File: src/rtl/fb_pkg.sv
// Shared types and helpers for the SDRAM framebuffer writer.
//   BASE_DEFAULT : default framebuffer region placed on addr[23:20]
//   fb_state_t   : writer FSM states
//   fb_entry_t   : FIFO payload {start-of-frame flag, RGB565 pixel}
//   rgb565()     : 24-bit RGB888 to 16-bit RGB565 truncation
package fb_pkg;

    localparam logic [3:0]  BASE_DEFAULT = 4'hF;
    localparam int unsigned PIX_W        = 16;
    localparam int unsigned RGB_W        = 24;

    typedef enum logic {
        IDLE = 1'b0,
        REQ  = 1'b1
    } fb_state_t;

    typedef struct packed {
        logic             sof;
        logic [PIX_W-1:0] pixel;
    } fb_entry_t;

    // Keep the top bits of each channel: R[7:3], G[7:2], B[7:3].
    function automatic logic [PIX_W-1:0] rgb565(input logic [RGB_W-1:0] rgb);
        return {rgb[23:19], rgb[15:10], rgb[7:3]};
    endfunction

endpackage

File: src/rtl/fb_fifo.sv
// Synchronous registered FIFO (not fall-through).
//   clk, reset : clock, asynchronous active-high reset
//   push, din  : write side; ignored while full (even with a concurrent pop)
//   pop, dout  : read side; dout shows the head entry while not empty
//   level      : occupancy 0..DEPTH
//   full/empty : registered status flags derived from level
module fb_fifo #(
    parameter int unsigned W     = 17,
    parameter int unsigned DEPTH = 16
) (
    input  logic                     clk,
    input  logic                     reset,
    input  logic                     push,
    input  logic                     pop,
    input  logic [W-1:0]             din,
    output logic [W-1:0]             dout,
    output logic [$clog2(DEPTH):0]   level,
    output logic                     full,
    output logic                     empty
);

    localparam int unsigned AW = $clog2(DEPTH);
    localparam int unsigned LW = AW + 1;

    logic [W-1:0]  mem [DEPTH];
    logic [AW-1:0] wr_ptr;
    logic [AW-1:0] rd_ptr;
    logic [LW-1:0] level_d;
    logic          push_ok;
    logic          pop_ok;

    assign push_ok = push & ~full;
    assign pop_ok  = pop & ~empty;
    assign dout    = mem[rd_ptr];

    // Next occupancy; push+pop together leaves it unchanged.
    always_comb begin
        level_d = level;
        case ({push_ok, pop_ok})
            2'b10:   level_d = level + LW'(1);
            2'b01:   level_d = level - LW'(1);
            default: level_d = level;
        endcase
    end

    // Storage array carries no reset.
    always_ff @(posedge clk) begin
        if (push_ok) begin
            mem[wr_ptr] <= din;
        end
    end

    // Pointers and flags; pointers wrap naturally since DEPTH is a power of two.
    always_ff @(posedge clk or posedge reset) begin
        if (reset) begin
            wr_ptr <= '0;
            rd_ptr <= '0;
            level  <= '0;
            full   <= 1'b0;
            empty  <= 1'b1;
        end else begin
            if (push_ok) begin
                wr_ptr <= wr_ptr + AW'(1);
            end
            if (pop_ok) begin
                rd_ptr <= rd_ptr + AW'(1);
            end
            level <= level_d;
            full  <= (level_d == LW'(DEPTH));
            empty <= (level_d == '0);
        end
    end

endmodule

File: src/rtl/fb_writer.sv
// SDRAM framebuffer writer: buffers an RGB888 pixel stream as RGB565 and
// writes it linearly into the framebuffer region through one arbiter port.
//   clk, reset                 : clock, asynchronous active-high reset
//   en                         : allow new SDRAM writes to be issued
//   pix_valid/ready/sof/rgb    : input pixel stream
//   req, rdy                   : arbiter request / completion pulse
//   addr, data, we             : write address {BASE, pixel addr}, RGB565, write
//   frame_done                 : pulse after the last pixel of a frame is written
//   sof_err                    : pulse when SOF arrives at a nonzero expected address
//   level                      : FIFO occupancy
module fb_writer
    import fb_pkg::*;
#(
    parameter int unsigned WIDTH  = 480,
    parameter int unsigned HEIGHT = 272,
    parameter logic [3:0]  BASE   = BASE_DEFAULT,
    parameter int unsigned AN     = 20,
    parameter int unsigned DEPTH  = 16
) (
    input  logic                     clk,
    input  logic                     reset,
    input  logic                     en,
    input  logic                     pix_valid,
    output logic                     pix_ready,
    input  logic                     pix_sof,
    input  logic [23:0]              pix_rgb,
    output logic                     req,
    input  logic                     rdy,
    output logic [23:0]              addr,
    output logic [15:0]              data,
    output logic                     we,
    output logic                     frame_done,
    output logic                     sof_err,
    output logic [$clog2(DEPTH):0]   level
);

    localparam int unsigned   ENTRY_W  = $bits(fb_entry_t);
    localparam logic [AN-1:0] LAST_PIX = AN'(WIDTH * HEIGHT - 1);

    fb_state_t          state_q;
    fb_state_t          state_d;
    logic [AN-1:0]      addr_q;
    logic [AN-1:0]      addr_d;
    logic [AN-1:0]      exp_q;
    logic [AN-1:0]      exp_d;
    logic [PIX_W-1:0]   data_d;
    logic               req_d;
    logic               frame_done_d;
    logic               sof_err_d;
    logic               pop_c;
    logic               fifo_full;
    logic               fifo_empty;
    logic [ENTRY_W-1:0] fifo_dout;
    fb_entry_t          push_entry;
    fb_entry_t          head;

    assign push_entry = '{sof: pix_sof, pixel: rgb565(pix_rgb)};
    assign head       = fb_entry_t'(fifo_dout);
    assign pix_ready  = ~fifo_full;
    assign addr       = {BASE, addr_q};
    assign we         = 1'b1;

    fb_fifo #(
        .W     (ENTRY_W),
        .DEPTH (DEPTH)
    ) u_fifo (
        .clk   (clk),
        .reset (reset),
        .push  (pix_valid),
        .pop   (pop_c),
        .din   (push_entry),
        .dout  (fifo_dout),
        .level (level),
        .full  (fifo_full),
        .empty (fifo_empty)
    );

    // Next-state and next-output logic.
    always_comb begin
        state_d      = state_q;
        req_d        = req;
        addr_d       = addr_q;
        data_d       = data;
        exp_d        = exp_q;
        frame_done_d = 1'b0;
        sof_err_d    = 1'b0;
        pop_c        = 1'b0;
        case (state_q)
            IDLE: begin
                // rdy is ignored here; only a popped pixel starts a request.
                if (en && !fifo_empty) begin
                    pop_c     = 1'b1;
                    addr_d    = head.sof ? '0 : exp_q;
                    data_d    = head.pixel;
                    req_d     = 1'b1;
                    sof_err_d = head.sof && (exp_q != '0);
                    state_d   = REQ;
                end
            end
            REQ: begin
                // Advance the address only once the write has completed.
                if (rdy) begin
                    req_d   = 1'b0;
                    state_d = IDLE;
                    if (addr_q == LAST_PIX) begin
                        exp_d        = '0;
                        frame_done_d = 1'b1;
                    end else begin
                        exp_d = addr_q + AN'(1);
                    end
                end
            end
            default: state_d = IDLE;
        endcase
    end

    // State and output registers.
    always_ff @(posedge clk or posedge reset) begin
        if (reset) begin
            state_q    <= IDLE;
            req        <= 1'b0;
            addr_q     <= '0;
            exp_q      <= '0;
            data       <= '0;
            frame_done <= 1'b0;
            sof_err    <= 1'b0;
        end else begin
            state_q    <= state_d;
            req        <= req_d;
            addr_q     <= addr_d;
            exp_q      <= exp_d;
            data       <= data_d;
            frame_done <= frame_done_d;
            sof_err    <= sof_err_d;
        end
    end

endmodule

File: config.mk
export PLATFORM = asap7
export DESIGN_NAME = fb_writer
export DESIGN_NICKNAME = d
export VERILOG_FILES = /design/src/rtl/fb_pkg.sv /design/src/rtl/fb_fifo.sv /design/src/rtl/fb_writer.sv
export SDC_FILE = /design/constraint.sdc
export NUM_CORES = 1
export LEC_CHECK = 0
export ABC_AREA = 1
export BUFFER_PORTS_ARGS = -buffer_cell BUFx2_ASAP7_75t_R
export CAP_MARGIN = 25
export CORE_ASPECT_RATIO = 1.2
export CORE_UTILIZATION = 67
export CORNER = TC
export DETAILED_ROUTE_END_ITERATION = 7
export PLACE_DENSITY = 0.95
export SYNTH_ARGS = -nofsm -noshare
export SYNTH_HDL_FRONTEND = slang
export SYNTH_SLANG_ARGS = --single-unit
File: constraint.sdc
# times in ps, capacitances in fF
create_clock -name clk -period 640 [get_ports clk]
set_input_delay 96 -clock clk [delete_from_list [all_inputs] [get_ports clk]]
set_output_delay 96 -clock clk [all_outputs]
set_load 1 [all_outputs]
==> results.ini, run 1 <==
[detailed_routing]
antenna_left=0
drt_first_pass_iters=4
drt-initial-drc-count=372
routedWlPerCell_microns=2.29
wl_microns=4710
via_per_inst=7.79
drc=0
vias=16000

[cts]
postCtsSetupBuffers=0
cts_sinks=347
cts_buffers=39
cts.clk_slew.worst_paths_ps=17
h-tree-depth=2
tritoncts=built
cts_hold_buf=0
ctsLongestPathBuffers=3
clk_latency_ps=99
clockRootBuffer=BUFx4
ctsResizeCount=0

[critical_path]
cp_top_family=buffers and inverters
crit_type=flip-flop to flip-flop
cp_max_fo=79
rr_worst_depth=7
required_ps=717
slowest_stage=DFFASRHQNx1
critPathLaunchType=flip-flop
cp-end-kind=flip-flop
cp.arrival_ps=549
crit_buf_inv=2
slowest_delay_ps=131
path_depth=7
crit_chain=INVx4, BUFx6f, AO21x1, AO21x1, AO21x1, AO21x1, AOI21x1
crit_path_frequent_cell=AO21x1

[synthesis]
avgSynthCellArea_sq_um=0.133
synth_cell_types=36
netlist_instances=1813
synthXorXnorAreaFrac_pct=1.07
synthFlopType=DFFHQNx1
ys_seq_area_share_pct=44.8
synth-adder-area-share_pct=0.0848
synth_comb_area_leader=compound AO/OA/AOI/OAI gates
mappedNetlistArea_sq_um=241
synthSimpleGateAreaFrac_pct=20.7
synth-seq-cells=347
synth_compound_area_share_pct=25.8
yosys_warnings=1
async_flop_share_pct=21.6

[global_routing]
grt_start_max_net_pins=125
grt_pass1_wl_microns=7460
grt_pass1_vias=14700
use_m2_pct=28.3
use_m4_pct=2.29
grtUsagem3_pct=30.0
grt_usage_pct=13.1
busiest_layer=M3
globalRoute.totalOverflow=0

[cells_and_area]
syn_to_final_growth_pct=4.57
final_cells=2054
drive_gt1_share_pct=12.5
fill_cells=1570
nets=1904
multi_input_area_sq_um=115
antenna_cells=0
seq_area_sq_um=108

[power_and_ir_drop]
powerDensity_nw_per_um2=13600
clockPowerShare_pct=14.2
p_seq_share_pct=42.5
ir_drop_v=0.00481
total_power_w=0.00344
leakage_nw=183
internal_power_w=0.00219
combPwrFrac_pct=43.4
p_sw_share_pct=36.3
p_sw_w=0.00125

[floorplanning]
rows=76
die_h_microns=22.8
initial_core_util_pct=68.1
die_x_microns=19.3
die_area_sq_um=439
core_area_sq_um=353
pin_count=80

[sta]
setup_viol=0
drv_slew=0
rsz0062_at_grt=false
worst_slew_pin_slew_ps=201
hold_viol_final=0
fmax_ghz=2.12
worst_hold_slack_ps=27.6
min_period_over_period_pct=73.7
period_needed_ps=472
fin_tns_setup_ps=0
slew_headroom_pct=37.1
finClkSkew_ps=7.73
fin_ws_ps=168

[placement]
dp_slack_ps=201
numPlacedInstances=1984
dp_hpwl_microns=2870
place.gp.congestion=0.572
port_buffers=66

[status]
status=complete, no violations

[min_path]
hp-class=input pin to asynchronous set/reset pin

[job]
max-cap-violations=0

==> synthesized netlist by cell type (3+ instances only) <==
cell	n	area [sq um]
AND4x1	4	0.408
DFFASRHQNx1	75	28.4
OAI21x1	72	8.40
AO21x1	455	39.8
NOR2x1	398	34.8
OAI22x1	6	0.875
BUFx3	38	3.32
OA211x2	16	1.87
NAND2x1	58	5.07
AO221x1	4	0.583
BUFx6f	24	3.50
INVx2	7	0.408
BUFx4f	7	0.816
OA21x2	14	1.43
AND2x2	9	0.787
DFFHQNx1	272	79.3
NOR2x2	5	0.729
AND3x1	21	1.84
INVx1	88	3.85
AOI21x1	76	8.86
OR4x1	3	0.306
OR3x1	44	3.85
XOR2x2	16	2.57
BUFx2	82	5.98
NOR3x1	3	0.481
==> stage by stage <==
step,utilization [%],area [sq um]
after floorplan,-,244
after global placement,68.5,242
after detailed placement,68.5,242
after CTS,71.2,252
after global routing,71.2,252
final,71.2,252
==> area by class of cell <==
| type | instances | share of cell area [%] |
|---|---|---|
| sequential | 347 | 42.8 |
| multi-input combinational | 1216 | 45.6 |
| clock inverter | 5 | 0.133 |
| tie | 80 | 1.39 |
| inverter | 97 | 1.77 |
| clock buffer | 65 | 3.67 |
| timing repair buffer | 92 | 2.88 |
| tap | 152 | 1.76 |
==> layout by cell type (no fill, tap or decap), types with 8 or more instances in the layout <==
cell type and instances:
BUFx8 37, NAND2x1 58, BUFx2 78, OA21x2 14
AND2x2 9, OR3x1 44, XOR2x2 16, DFFASRHQNx1 75
BUFx4f 10, OA211x2 16, INVx1 88, INVx2 8
AO21x1 455, NOR2x1 398, OAI21x1 72, TIEHIx1 80
AND3x1 21, DFFHQNx1 272, BUFx3 24, AOI21x1 76
==> kinds of logic (layout without fill, tap and decap cells) <==
group / count (synthesis) / count (layout)
compound gates: 645 / 645
xor+xnor: 16 / 16
fa+ha+maj: 1 / 1
buf+inv: 249 / 259
flops: 347 / 347
other cells: 1 / 80
simple gates: 554 / 554
==> power by group through the flow <==
stage | logic [W] | registers, W | clock network [W]
after floorplan | 0.00138 | 0.00143 | 0
after global placement | 0.00145 | 0.00147 | 0
after detailed placement | 0.00147 | 0.00148 | 0
after CTS | 0.00148 | 0.00146 | 0.000487
after global routing | 0.00155 | 0.00148 | 0.000507
final | 0.00149 | 0.00146 | 0.000487
==> metal layers <==
metal  wire (microns)  share of wire (%)
M3               2540                 54
M2               1450                 31
M5                107                2.3
M7                  0                  0
M6                  0                  0
M4                615                 13
==> final timing paths <==
check | start | end | slack (ps)
worst max-delay path | u_fifo.rd_ptr[1] | data[9] | 168
worst min-delay path | reset | addr_q[3] | 28
worst max register to register | u_fifo.rd_ptr[1] | data[9] | 168
worst min register to register | exp_q[8] | exp_q[8] | 57
max in group asynchronous | reset | data[0] | 478
min in group clk | rdy | state_q | 30
==> registers in the layout, indices dropped and copies added, names as in the netlist, 4 cells and up <==
signal         count
data              16
u_fifo.level       5
addr_q            20
u_fifo.mem       272
exp_q             20
u_fifo.wr_ptr      4
u_fifo.rd_ptr      4
Power figures use the tool's default switching activity.
==> run 2, diff against run 1 <==
- CORE_UTILIZATION: 67 -> 62
- PLACE_DENSITY: 0.95 -> 0.9
- clock period: 640 -> 490 ps (I/O delays scaled with it)
==> results.ini, run 2 (synthesis results as in run 1) <==
[sta]
fin_tns_setup_ps=0  ; unchanged
hold_viol_final=0  ; unchanged
fmax_ghz=2.66  ; +25%
worst_hold_slack_ps=4.61  ; -23.0 ps
rsz0062_at_grt=false
worst_slew_pin_slew_ps=215  ; +13.2 ps
min_period_over_period_pct=76.9  ; +3.2 points
drv_slew=0  ; unchanged
period_needed_ps=377  ; -95.0 ps
slew_headroom_pct=32.9  ; -4.1 points
finClkSkew_ps=9.45  ; +1.73 ps
setup_viol=0  ; unchanged

[detailed_routing]
wl_microns=4590  ; -2.6%
vias=15500  ; -3.2%
m3_wirelength_microns=2470  ; -2.8%
drt_first_pass_iters=4  ; unchanged
drt-initial-drc-count=277  ; -26%
drc=0  ; unchanged
routedWlPerCell_microns=2.26  ; -1.7%
wl_m2_microns=1460  ; +0.76%
wl_m4_microns=573  ; -6.8%
antenna_left=0  ; unchanged
via_per_inst=7.61  ; -2.3%

[critical_path]
required_ps=558  ; -159 ps
crit_buf_inv=2  ; unchanged
crit_chain=BUFx10, AO21x1, AOI21x1, OA21x2, OAI21x1, NAND2x1, BUFx3, AND2x2
slowest_delay_ps=76  ; -56 ps
cp-end-kind=flip-flop
cp.arrival_ps=445  ; -104 ps
crit_type=flip-flop to flip-flop
cp_max_fo=124  ; +57%
slowest_stage=DFFASRHQNx1
cp_top_family=buffers and inverters
critPathLaunchType=flip-flop

[cells_and_area]
largest_reg_flops=272  ; unchanged
drive_gt1_share_pct=11.3  ; -1.1 points
layout_common_cells=455 x AO21x1, 398 x NOR2x1, 272 x DFFHQNx1, 87 x INVx1, 80 x TIEHIx1
top_regs=u_fifo.mem: 272 flops, addr_q: 20 flops, exp_q: 20 flops
nets=1895  ; -0.47%
syn_to_final_growth_pct=4.31
fin_util_pct=65.7  ; -5.6 points
mostFrequentLayoutCell=AO21x1
antenna_cells=0  ; unchanged
regMostFlops=u_fifo.mem

[floorplanning]
core_area_sq_um=382  ; +8.2%
die_x_microns=20.0  ; +3.5%
die_area_sq_um=471  ; +7.3%
pin_count=80  ; unchanged
rows=79  ; +3.9%
die_h_microns=23.6  ; +3.6%
initial_core_util_pct=63.0  ; -5.2 points

[global_routing]
grt_pass1_wl_microns=7250  ; -2.8%
grt_start_max_net_pins=125  ; unchanged
grt_usage_pct=11.7  ; -1.4 points
globalRoute.totalOverflow=0  ; unchanged
grt_pass1_vias=14400  ; -2.4%

[cts]
cts_sinks=347  ; unchanged
ctsLongestPathBuffers=3  ; unchanged
cts_buffers=19  ; -51%
clk_latency_ps=90  ; -9 ps
clockRootBuffer=BUFx8
postCtsSetupBuffers=0  ; unchanged
cts.clk_slew.worst_paths_ps=20  ; +3 ps
ctsResizeCount=0  ; unchanged
cts_hold_buf=1  ; +1
tritoncts=built
h-tree-depth=1  ; -1

[job]
max-cap-violations=0  ; unchanged

[power_and_ir_drop]
ir_drop_v=0.00824  ; +71%
leakage_nw=184  ; +0.51%
total_power_w=0.00442  ; +29%
powerDensity_nw_per_um2=17600  ; +29%

[placement]
dp_hpwl_microns=2800  ; -2.5%
place.gp.congestion=0.547  ; -4.4%
port_buffers=66  ; unchanged

[status]
status=complete, no violations

[min_path]
hp-class=input pin to asynchronous set/reset pin

-- run 2: cell types whose count changed in the layout (fill, tap and decap cells not counted) --
cell          change
INVx1             -1
CKINVDCx5p33      +1
INVx13            +1
BUFx16f          +16
BUFx2             -8
BUFx4             -4
INVx6             +1
BUFx8            -34
BUFx6f            +3
BUFx3             +7
INVx3             -1
INVx8             +1
BUFx4f            -8
BUFx10            +1
-- run 2: final cells by class --
| cell class | instances | area (sq um) |
|---|---|---|
| Tie cell | 80 | 3.50 |
| Timing Repair Buffer | 103 | 8.38 |
| Sequential cell | 347 | 108 |
| Clock inverter | 7 | 1.02 |
| Multi-Input combinational cell | 1216 | 115 |
| Inverter | 97 | 4.45 |
| Fill cell | 1760 | 131 |
| Tap cell | 158 | 4.61 |
| Clock buffer | 27 | 6.62 |
-- run 2: final timing paths --
path	start	to	slack, ps	cells past startpoint
max	u_fifo.rd_ptr[0]	sof_err	113	8
min	reset	data[4]	5	3
max reg2reg	u_fifo.rd_ptr[0]	sof_err	113	8
min reg2reg	exp_q[12]	exp_q[12]	58	1
max in group asynchronous	reset	data[9]	345	4
min in group clk	rdy	state_q	15	3
-- run 2: where the power goes --
part | leakage, nW | internal, W | switching (W)
Clock | 11.2 | 0.000290 | 0.000294
Combinational | 97.8 | 0.000946 | 0.00100
Sequential | 74.8 | 0.00156 | 0.000324
Total | 184 | 0.00280 | 0.00162
-- run 2: per-stage QoR --
step | instances | instance area (sq um) | setup WS (ps)
after global routing | 2035 | 251 | 104
final | 2035 | 251 | 113
after global placement | 2000 | 243 | 124
after CTS | 2035 | 251 | 120
after floorplan | 1892 | 244 | 130
after detailed placement | 2000 | 243 | 123
-- run 2: routing by layer --
metal	track usage (%)	up-vias	share of wire, %
M1	-	5985	-
M6	0	2	0
M5	1.84	2	1.9
M7	0	-	0
M3	26.6	1045	54
M2	25.7	8355	32
M4	2.07	91	12
-- run 2: worst min-delay path: stages --
cell   delay, ps
BUFx2         15
BUFx2         18
INVx2         23
==> run 3, diff against run 2 <==
- ABC_AREA: 1 -> 0
- clock period: 490 -> 350 ps (I/O delays scaled with it)
==> results.ini, run 3 <==
[sta]
fin_tns_setup_ps=0  ; unchanged
drv_slew=0  ; unchanged
worst_hold_slack_ps=18.7  ; +14.1 ps
min_period_over_period_pct=95.3  ; +18 points
slew_headroom_pct=40.6  ; +7.7 points
finClkSkew_ps=7.07  ; -2.38 ps
period_needed_ps=334  ; -42.9 ps
worst_slew_pin_slew_ps=190  ; -24.6 ps
hold_viol_final=0  ; unchanged
setup_viol=0  ; unchanged
rsz0062_at_grt=false
fin_ws_ps=16.3  ; -97.1 ps
fmax_ghz=3.00  ; +13%

[cells_and_area]
drive_gt1_share_pct=25.7  ; +14 points
antenna_cells=0  ; unchanged
top_regs=u_fifo.mem: 272 flops, addr_q: 20 flops, exp_q: 20 flops
regMostFlops=u_fifo.mem
nets=1960  ; +3.4%
layout_common_cells=272 x DFFHQNx1, 264 x AO21x1, 213 x NAND2x1, 186 x INVx1, 174 x NOR2x1
mostFrequentLayoutCell=DFFHQNx1
syn_to_final_growth_pct=8.52
post-route-cell-area_sq_um=256  ; +1.9%
largest_reg_flops=272  ; unchanged

[detailed_routing]
drc=0  ; unchanged
drt_first_pass_iters=4  ; unchanged
vias=15900  ; +2.7%
antenna_left=0  ; unchanged
routedWlPerCell_microns=2.16  ; -4.1%
via_per_inst=7.53  ; -1.1%
wl_microns=4570  ; -0.46%
drt-initial-drc-count=464  ; +68%

[floorplanning]
pin_count=80  ; unchanged
die_area_sq_um=462  ; -1.9%
core_area_sq_um=374  ; -2.2%
die_h_microns=23.4  ; -0.96%
initial_core_util_pct=63.0  ; about the same
rows=78  ; -1.3%
die_x_microns=19.8  ; -0.95%

[cts]
cts.clk_slew.worst_paths_ps=16  ; -4 ps
ctsLongestPathBuffers=3  ; unchanged
clockRootBuffer=BUFx4
cts_buffers=40  ; +21
tritoncts=built
h-tree-depth=2  ; +1
clk_latency_ps=99  ; +9 ps
cts_hold_buf=6  ; +5
ctsResizeCount=0  ; unchanged
cts_sinks=347  ; unchanged
postCtsSetupBuffers=0  ; unchanged

[critical_path]
crit_chain=BUFx10, BUFx10, OA211x2, OR3x1, AO32x1, AO21x1
cp-end-kind=flip-flop
slowest_delay_ps=61  ; -15 ps
crit_path_frequent_cell=BUFx10
cp.arrival_ps=422  ; -22 ps
required_ps=438  ; -120 ps
cp_max_fo=56  ; -55%
crit_type=flip-flop to flip-flop
slowest_stage=DFFASRHQNx1
rrSetupSlack_ps=16  ; -97 ps
critPathLaunchType=flip-flop

[power_and_ir_drop]
leakage_nw=198  ; +7.9%
powerDensity_nw_per_um2=25100  ; +42%
ir_drop_v=0.00780  ; -5.3%

[global_routing]
grt_pass1_vias=14700  ; +2.0%
grt_usage_pct=12.0  ; +0.32 points
grt_start_max_net_pins=100  ; -20%
grt_pass1_wl_microns=7210  ; -0.58%
globalRoute.totalOverflow=0  ; unchanged

[synthesis]
async_flop_share_pct=21.6  ; unchanged
synth-seq-cells=347  ; unchanged
netlist_instances=1818  ; +0.28%
yosys_warnings=1  ; unchanged
netlist_top_cells_count=272 x DFFHQNx1, 264 x AO21x1, 213 x NAND2x1
synthFlopType=DFFHQNx1
avgSynthCellArea_sq_um=0.130  ; -2.4%
synth_top_area_cell=DFFHQNx1
netlist.area_leader.share_pct=33.6  ; +0.71 points
mappedNetlistArea_sq_um=236  ; -2.1%
synth.most_common_cell=DFFHQNx1
ys_seq_area_share_pct=45.7  ; +0.96 points
synth_cell_types=32  ; -11%
ys_top_cells_by_area=DFFHQNx1 34%, DFFASRHQNx1 12%, AO21x1 9.8%

[placement]
place.gp.congestion=0.573  ; +4.7%
dp_slack_ps=25.9  ; -97.2 ps
postPlaceCellArea_sq_um=244  ; +0.19%
port_buffers=66  ; unchanged
dp_hpwl_microns=2950  ; +5.4%

[job]
max-cap-violations=0  ; unchanged

[min_path]
hp-class=input pin to flip-flop

[status]
status=complete, no violations

==> run 3: cell types whose count changed after synthesis, sizes merged, moves of 49 or more <==
cell | previous run | this run
OAI21 | 72 | 23
AO21 | 455 | 264
INV | 97 | 189
NOR2 | 403 | 174
AOI21 | 76 | 0
OA211 | 16 | 121
OA21 | 14 | 96
NAND2 | 60 | 213
==> run 3: critical path, delay by kind of cell, from the launching register on <==
family	cells	cell delay [ps]
buffers and inverters	2	85
flip-flops	1	61
AO/OA/AOI/OAI	3	107
AND/OR/NAND/NOR	1	31
==> run 3: worst paths after layout <==
kind | from | to | cells past startpoint
max | u_fifo.rd_ptr[0] | data[11] | 6
min | pix_rgb[6] | u_fifo.mem[15][3] | 3
max reg2reg | u_fifo.rd_ptr[0] | data[11] | 6
min reg2reg | exp_q[11] | exp_q[11] | 1
max in group asynchronous | reset | addr_q[13] | 5
min in group asynchronous | reset | u_fifo.level[1] | 4
==> run 3: metrics by stage <==
step	power (W)	cells	util, %
4_1_cts	0.00640	2096	68.1
6_report	0.00641	2112	68.4
3_5_place_dp	0.00546	2021	65.2
3_3_place_gp	0.00541	2021	65.2
2_1_floorplan	0.00508	1897	-
5_1_grt	0.00661	2112	68.4
==> run 3: logic make-up (layout without fill, tap and decap cells) <==
family | Yosys count | after routing | share of synthesized area, %
xor+xnor | 18 | 18 | 1.23
fa+ha+maj | 1 | 1 | 0.0866
other cells | 1 | 80 | 0.0186
simple gates | 556 | 556 | 20.9
flops | 347 | 347 | 45.7
compound gates | 550 | 550 | 23.7
buf+inv | 345 | 404 | 8.34
==> run 3: where the power goes <==
group          total (W)  internal (W)  leakage [nW]  switching [W]
Sequential       0.00263       0.00219          74.5       0.000438
Combinational    0.00283       0.00150           110        0.00133
Clock           0.000949      0.000545          13.6       0.000404
==> run 3: cell type report <==
cell class	instances	area [sq um]
sequential	347	108
tie	80	3.50
inverter	189	8.31
clock buffer	68	10.2
tap	156	4.55
multi-input combinational	1125	108
fill	1697	118
clock inverter	1	0.0729
timing repair buffer	146	13.1
==> run 3: layer usage <==
layer / wire length [microns] / vias to the layer above / track usage (%)
M6: 0 / 0 / 0
M3: 2470 / 1089 / 27.7
M4: 530 / 132 / 2.27
M7: 0 / - / 0
M2: 1450 / 8507 / 25.4
M1: - / 6168 / -
M5: 118 / 0 / 2.42
